**src/rtl/lc3_program_loader.sv**
```systemverilog
// rtl/lc3_program_loader.sv - LC-3 object image byte-stream loader into instruction RAM
//
// Takes a big-endian byte stream (origin word, then data words) and writes each
// data word into instruction RAM at consecutive addresses starting at the origin.
// The CPU is held off instruction memory while a load is running.
//
// Ports:
//   clk, reset          rising-edge clock, synchronous active-high reset
//   start               one-cycle pulse; begins a load from IDLE or DONE
//   s_data/s_valid/s_last/s_ready   byte stream input
//   mem_we/mem_addr/mem_wdata       instruction RAM write port
//   cpu_hold            high while a load is in progress
//   load_done           high once the image has ended (DONE)
//   origin, word_count  origin word and number of data words consumed
//   err_overflow        a word addressed at or above 2^ADDR_W was dropped
//   err_odd             image ended on a high byte
module lc3_program_loader #(
    parameter int ADDR_W = 16
) (
    input  logic              clk,
    input  logic              reset,
    input  logic              start,
    input  logic [7:0]        s_data,
    input  logic              s_valid,
    input  logic              s_last,
    output logic              s_ready,
    output logic              mem_we,
    output logic [ADDR_W-1:0] mem_addr,
    output logic [15:0]       mem_wdata,
    output logic              cpu_hold,
    output logic              load_done,
    output logic [15:0]       origin,
    output logic [15:0]       word_count,
    output logic              err_overflow,
    output logic              err_odd
);

    typedef enum logic [2:0] {
        ST_IDLE   = 3'd0,
        ST_ORG_HI = 3'd1,
        ST_ORG_LO = 3'd2,
        ST_DAT_HI = 3'd3,
        ST_DAT_LO = 3'd4,
        ST_DONE   = 3'd5
    } state_t;

    state_t      state;
    state_t      state_next;
    logic [7:0]  hi_byte;
    logic [15:0] addr_cnt;
    logic        accept;
    logic        start_ok;
    logic        addr_oob;

    // s_ready, cpu_hold and load_done are pure decodes of the state register,
    // so nothing combinational runs from s_valid back to s_ready.
    assign s_ready   = (state == ST_ORG_HI) || (state == ST_ORG_LO) ||
                       (state == ST_DAT_HI) || (state == ST_DAT_LO);
    assign cpu_hold  = s_ready;
    assign load_done = (state == ST_DONE);

    assign accept   = s_valid && s_ready;
    assign start_ok = start && ((state == ST_IDLE) || (state == ST_DONE));

    // Any set bit above the RAM address range means the word has nowhere to go.
    // Widening first keeps the shift well defined when ADDR_W is 16.
    assign addr_oob = (({16'd0, addr_cnt} >> ADDR_W) != 32'd0);

    always_ff @(posedge clk) begin
        if (reset) begin
            state <= ST_IDLE;
        end else begin
            state <= state_next;
        end
    end

    always_comb begin
        state_next = state;
        case (state)
            ST_IDLE, ST_DONE: begin
                if (start) state_next = ST_ORG_HI;
            end
            ST_ORG_HI: begin
                if (accept) state_next = s_last ? ST_DONE : ST_ORG_LO;
            end
            ST_ORG_LO: begin
                if (accept) state_next = s_last ? ST_DONE : ST_DAT_HI;
            end
            ST_DAT_HI: begin
                if (accept) state_next = s_last ? ST_DONE : ST_DAT_LO;
            end
            ST_DAT_LO: begin
                if (accept) state_next = s_last ? ST_DONE : ST_DAT_HI;
            end
            default: state_next = ST_IDLE;
        endcase
    end

    always_ff @(posedge clk) begin
        if (reset) begin
            hi_byte      <= 8'd0;
            addr_cnt     <= 16'd0;
            origin       <= 16'd0;
            word_count   <= 16'd0;
            mem_we       <= 1'b0;
            mem_addr     <= '0;
            mem_wdata    <= 16'd0;
            err_overflow <= 1'b0;
            err_odd      <= 1'b0;
        end else begin
            mem_we <= 1'b0;
            if (start_ok) begin
                origin       <= 16'd0;
                word_count   <= 16'd0;
                err_overflow <= 1'b0;
                err_odd      <= 1'b0;
            end
            if (accept) begin
                case (state)
                    ST_ORG_HI, ST_DAT_HI: begin
                        // A last byte landing on a high half cannot form a word.
                        if (s_last) begin
                            err_odd <= 1'b1;
                        end else begin
                            hi_byte <= s_data;
                        end
                    end
                    ST_ORG_LO: begin
                        origin   <= {hi_byte, s_data};
                        addr_cnt <= {hi_byte, s_data};
                    end
                    ST_DAT_LO: begin
                        if (addr_oob) begin
                            err_overflow <= 1'b1;
                        end else begin
                            mem_we    <= 1'b1;
                            mem_addr  <= addr_cnt[ADDR_W-1:0];
                            mem_wdata <= {hi_byte, s_data};
                        end
                        addr_cnt   <= addr_cnt + 16'd1;
                        word_count <= word_count + 16'd1;
                    end
                    default: ;
                endcase
            end
        end
    end

endmodule

```
**config.mk**
```make
export PLATFORM = asap7
export DESIGN_NAME = lc3_program_loader
export DESIGN_NICKNAME = d
export VERILOG_FILES = /design/src/rtl/lc3_program_loader.sv
export SDC_FILE = /design/constraint.sdc
export NUM_CORES = 1
export LEC_CHECK = 0
export BUFFER_PORTS_ARGS = -buffer_cell BUFx2_ASAP7_75t_R
export CORE_UTILIZATION = 50
export CORNER = BC
export DETAILED_ROUTE_END_ITERATION = 10
export GPL_ROUTABILITY_DRIVEN = 1
export PLACE_DENSITY_LB_ADDON = 0.05
export SLEW_MARGIN = 20
export SYNTH_ARGS = -nofsm -noshare
export SYNTH_HDL_FRONTEND = slang
export SYNTH_SLANG_ARGS = --single-unit
export TNS_END_PERCENT = 30
```
**constraint.sdc**
```tcl
# times in ps, capacitances in fF
create_clock -name clk -period 200 [get_ports clk]
set_input_delay 40 -clock clk [delete_from_list [all_inputs] [get_ports clk]]
set_output_delay 40 -clock clk [all_outputs]
set_load 2 [all_outputs]
```
==> results of run 1 <==
synthesized netlist by cell type, types with 2 or more instances:
cell type | instances | area (µm²)
DFFHQNx1 | 93 | 27.1
INVx1 | 90 | 3.94
NAND2x1 | 53 | 4.64
OA211x2 | 47 | 5.48
BUFx2 | 33 | 2.41
AO21x1 | 32 | 2.80
OR3x1 | 24 | 2.10
OR2x2 | 20 | 1.75
AOI21x1 | 17 | 1.98
OR4x1 | 14 | 1.43
NOR2x1 | 13 | 1.14
OAI22x1 | 11 | 1.60
AND2x2 | 10 | 0.875
AO32x1 | 9 | 1.05
OA21x2 | 9 | 0.919
OAI21x1 | 9 | 1.05
AND3x1 | 8 | 0.700
XNOR2x2 | 6 | 0.962
OR5x1 | 4 | 0.467
AOI211x1 | 3 | 0.525
OR4x2 | 3 | 0.350
AND4x1 | 2 | 0.204
AND5x1 | 2 | 0.233
BUFx3 | 2 | 0.175
NOR3x1 | 2 | 0.321
through the flow:
step | setup TNS [ps] | total power, mW | util | std cells | worst slack [ps]
floorplan | 0 | 0.957 | - | 522 | 0.929
global placement | 0 | 1.01 | 0.590 | 685 | 7.28
detailed placement | 0 | 1.02 | 0.590 | 685 | 5.72
CTS | -8.78 | 1.43 | 0.608 | 706 | -3.05
global route | -17.8 | 1.48 | 0.615 | 715 | -6.04
finish | 0 | 1.44 | 0.615 | 715 | 0.498
final timing paths:
kind,depth (start not counted),start,to
min,2,s_data[0],origin[0]
max,4,state[1],load_done
min reg2reg,1,origin[13],origin[13]
max reg2reg,6,state[2],word_count[12]
power groups by stage:
stage	registers [mW]	logic (mW)	clock network [mW]
global route	0.751	0.282	0.443
finish	0.749	0.270	0.420
CTS	0.750	0.252	0.424
floorplan	0.775	0.182	0
global placement	0.780	0.234	0
detailed placement	0.780	0.235	0
worst max-delay path, stage by stage, from the launching register on:
cell      delay (ps)
DFFHQNx1          44
BUFx6f            16
BUFx4f            17
AND3x1            19
BUFx2             15
sequential cells by signal (all words and copies together), names as in the netlist:
signal,cells
word_count,16
err_odd,1
hi_byte,8
mem_we,1
addr_cnt,16
state,3
mem_wdata,16
origin,16
mem_addr,16
kinds of logic (layout without fill, tap and decap cells):
group                  count (synthesis)  after routing  share of synthesized area
AND/OR/NAND/NOR                      156            156                      0.220
AO/OA/AOI/OAI                        138            138                      0.240
buffers and inverters                127            238                      0.104
flip-flops                            93             93                      0.418
XOR/XNOR                               7              7                     0.0173
other                                  1              1                   0.000674
timing repair:
| item | in CTS | in global routing |
|---|---|---|
| resized for setup | 5 | 4 |
| pin swaps | 1 | 3 |
| hold buffers | 0 | 0 |
| setup buffers | 6 | 9 |
| setup endpoints to repair | 3 | 20 |
area by class of cell:
| class | instances | area (µm²) |
|---|---|---|
| fill | 692 | 48.3 |
| multi-input combinational | 301 | 31.1 |
| sequential | 93 | 27.1 |
| timing repair buffer | 133 | 11.0 |
| inverter | 90 | 3.94 |
| tap | 82 | 2.39 |
| clock buffer | 11 | 1.27 |
| clock inverter | 4 | 0.379 |
| tie | 1 | 0.0437 |
metal layers:
metal / GRT usage / share of wire / vias to the layer above / wire [µm]
M4: 0.0317 / 0.085 / 63 / 115
M7: 0 / 0 / - / 0
M3: 0.179 / 0.48 / 234 / 652
M2: 0.212 / 0.39 / 2618 / 528
M5: 0.0375 / 0.041 / 0 / 56
M6: 0 / 0 / 0 / 0
M1: - / - / 1962 / -
layout by cell type (no fill, tap or decap), types with 2 or more instances in the layout:
master	instances
INVx1	90
BUFx3	45
OR2x2	20
OAI22x1	11
NOR2x1	13
OR5x1	4
INVx5	3
OR3x2	2
NOR3x1	2
NAND2x1	51
BUFx2	79
OR4x1	14
OR4x2	3
BUFx4	9
OR3x1	23
AND2x2	10
DFFHQNx1	92
AND4x1	2
OA211x2	47
AOI211x1	3
AO32x1	9
OA21x2	9
NAND2x2	2
AND5x1	2
XNOR2x2	6
BUFx6f	8
OAI21x1	9
AO21x1	32
AOI21x1	17
BUFx4f	2
AND3x1	7
==> impl_metrics.json, run 1 <==
{
  "clockBufferDepth": 2,
  "synth-async-reset-ratio": 0,
  "first_global_vias": 4552,
  "cts.sinks": 93,
  "clk_latency_ps": 48,
  "gp_congestion": 0.558,
  "wire_per_inst_um": 1.89,
  "grtUsageTotal": 0.0939,
  "ir_drop_mv": 5.50,
  "cts_tree": "built",
  "portBuffers": 81,
  "grt_max_degree": 42,
  "fp.dieArea_um2": 179,
  "critPathRequiredTime_ps": 160,
  "p_leak_nw": 53.4,
  "yosysUniqueCellTypes": 31,
  "synth_area_per_cell_um2": 0.124,
  "period_minus_slack_ps": 200,
  "clock.fmax_mhz": 5010,
  "die_y_um": 13.4,
  "path_max_fanout": 10,
  "grt_overflow": 0,
  "final_area_um2": 77.3,
  "drt_wl_total_um": 1350,
  "path_clk_slew_ps": 21,
  "ys.flop_type": "DFFHQNx1",
  "synth.cell_area_um2": 64.9,
  "synth_cells": 522,
  "drc": 0,
  "hold-worst-slack_ps": 4.30,
  "critPathCaptureType": "output port",
  "start_kind": "flip-flop",
  "num_antenna_cells": 0,
  "ios": 83,
  "crit_type": "flip-flop to output port",
  "dpl.hpwl_um": 991,
  "viasPerCell": 6.82,
  "relSlewSlack": 0.822,
  "rows": 41,
  "p_per_area_nw_per_um2": 18600,
  "yosys_warnings": 1,
  "rsz0062_at_grt": "yes",
  "first_iter_violations": 166,
  "worstMarginPinSlew_ps": 57.0,
  "place_area_um2": 74.0,
  "p_comb_frac": 0.187,
  "coreArea_um2": 126,
  "drv_cap": 0,
  "dr.pass1.iters": 3,
  "intPower_mw": 1.03,
  "synth_seq_area_share": 0.418,
  "nNetsFinal": 642,
  "p_switching_mw": 0.405,
  "htreeDepth": 3,
  "antenna_left": 0,
  "num_vias": 4877,
  "fin_crit_sh": 0.998,
  "cp.arrival_ps": 160,
  "die_x_um": 13.4,
  "skew_ps": 3.11,
  "synth-seq-cells": 93,
  "syn_nets": 535,
  "p_sw_frac": 0.281,
  "drive_above_1_share": 0.397,
  "r2r_slack_ps": 5,
  "power_frac_seq": 0.521,
  "setup_violations": 0,
  "area_delta_synth_final_pct": 19.0,
  "report.final.slew_viol_count": 0,
  "initial_core_util": 0.517,
  "pwr-share-clk": 0.292,
  "cts_root_buffer": "BUFx4",
  "status": "finished clean",
  "cts_inserted_buffers": 9,
  "hold_class": "primary input to flip-flop",
  "finalHoldViolCount": 0,
  "grt_pass1_wl_um": 2160
}
Power figures use the tool's default switching activity.
==> inputs of run 2 (changes only) <==
--- a/config.mk
+++ b/config.mk
@@ -10,6 +10,7 @@
 export CORNER = BC
 export DETAILED_ROUTE_END_ITERATION = 10
 export GPL_ROUTABILITY_DRIVEN = 1
+export MAX_ROUTING_LAYER = M5
 export PLACE_DENSITY_LB_ADDON = 0.05
 export SLEW_MARGIN = 20
 export SYNTH_ARGS = -nofsm -noshare
==> impl_metrics.json, run 2 (synthesis gave the netlist of run 1 again) <==
{
  "status": "finished, violations left",
  "failed_checks": "negative setup slack",
  "period_minus_slack_ps": 203,
  "worstMarginPinSlew_ps": 63.5,
  "area_delta_synth_final_pct": 19.3,
  "setup_slack_ps": -3.12,
  "grt_max_degree": 42,
  "dpl.hpwl_um": 995,
  "num_antenna_cells": 0,
  "report.final.slew_viol_count": 0,
  "relSlewSlack": 0.802,
  "htreeDepth": 3,
  "gp_congestion": 0.617,
  "hold_class": "primary input to flip-flop",
  "finalHoldViolCount": 0,
  "hold_buffers": 0,
  "nNetsFinal": 639,
  "cts_inserted_buffers": 9,
  "cp.arrival_ps": 243,
  "rsz0062_at_grt": "yes",
  "clock.fmax_mhz": 4920,
  "grt_pass1_wl_um": 2190,
  "n_fill_cell": 713,
  "viasPerCell": 6.81,
  "num_vias": 4856,
  "die_x_um": 13.4,
  "start_kind": "flip-flop",
  "p_total_mw": 1.48,
  "crit_type": "flip-flop to flip-flop",
  "drc": 0,
  "initial_core_util": 0.517,
  "coreArea_um2": 126,
  "wire_per_inst_um": 1.91,
  "post-route-util": 0.617,
  "ir_drop_mv": 6.65,
  "dr.pass1.iters": 3,
  "fp.dieArea_um2": 179,
  "drive_above_1_share": 0.396,
  "cts_tree": "built",
  "drt_wl_total_um": 1360,
  "ios": 83,
  "fin_crit_sh": 1.02,
  "min_from": "s_data[0]",
  "p_leak_nw": 54.3,
  "antenna_left": 0,
  "path_max_fanout": 5,
  "worstSetupStartpoint": "state[2]",
  "grtUsageTotal": 0.124,
  "grt_overflow": 0,
  "fin_setup_tns_ps": -10.7,
  "rr_worst_depth": 6,
  "cts.sinks": 93,
  "cts_root_buffer": "BUFx4",
  "mostFrequentLayoutCells": "DFFHQNx1 (92), INVx1 (89), BUFx2 (80)",
  "clockBufferDepth": 2,
  "hold-worst-slack_ps": 3.66,
  "rows": 41,
  "rr_startpoint": "state[2]",
  "p_per_area_nw_per_um2": 19000,
  "critPathCaptureType": "flip-flop",
  "multi_input_comb_area_um2": 31.1,
  "first_iter_violations": 125,
  "portBuffers": 81,
  "die_y_um": 13.4,
  "critPathRequiredTime_ps": 240,
  "drv_cap": 0,
  "path_clk_slew_ps": 22,
  "setup_violations": 4,
  "skew_ps": 3.48,
  "first_global_vias": 4544,
  "clk_latency_ps": 49,
  "whs_path_depth": 2,
  "layout_commonest_cell": "DFFHQNx1",
  "seq_area_um2": 27.1
}
==> run 2: cell types whose count changed in the layout (fill, tap and decap cells not counted), sizes merged <==
cell,delta
INV,-1
BUF,-1
==> run 2: power breakdown <==
part           internal, mW  leakage [nW]  total [mW]  switching (mW)
Combinational         0.127          37.3       0.261           0.134
Sequential            0.732          15.4       0.749          0.0175
Clock                 0.211          1.56       0.465           0.254
==> run 2: final timing paths <==
kind,endpoint,slack (ps)
worst min register to register,origin[15],36
worst max register to register,word_count[15],-3
worst max-delay path,word_count[15],-3
worst min-delay path,origin[0],4
==> run 2: final cells by class <==
| class | count | share of cell area |
|---|---|---|
| Multi-Input combinational cell | 301 | 0.401 |
| Clock buffer | 13 | 0.0209 |
| Tap cell | 82 | 0.0309 |
| Inverter | 90 | 0.0512 |
| Tie cell | 1 | 0.000565 |
| Clock inverter | 3 | 0.00395 |
| Sequential cell | 93 | 0.350 |
| Timing Repair Buffer | 130 | 0.141 |
==> run 2: what timing repair did <==
action | CTS | global route
setup buffers | 12 | 0
gates resized for setup | 16 | 4
pin swaps | 3 | 3
setup endpoints to repair | 3 | 8
cloned | 0 | 0
==> run 2: stage by stage <==
step / setup slack (ps) / area [µm²] / cells
after floorplan: 0.929 / 64.9 / 522
after global placement: 7.62 / 74.1 / 686
after detailed placement: 5.77 / 74.1 / 686
after CTS: -4.10 / 77.5 / 714
after global routing: -7.89 / 77.5 / 713
final: -3.12 / 77.5 / 713
==> run 2: per-layer routing <==
| layer | vias up | routed length, µm | share of wire | GRT usage |
|---|---|---|---|---|
| M1 | 1957 | - | - | - |
| M2 | 2588 | 551 | 0.41 | 0.213 |
| M3 | 250 | 657 | 0.48 | 0.189 |
| M4 | 61 | 94 | 0.069 | 0.0252 |
| M5 | 0 | 57 | 0.042 | 0.0366 |
| M6 | 0 | 0 | 0 | - |
| M7 | - | 0 | 0 | - |
==> run 2: critical path, stage by stage (launching register included) <==
cell and delay, ps:
DFFHQNx2 49, BUFx6f 17, BUFx3 15, OR3x2 30, OR4x2 37, OR5x1 37, OAI21x1 7
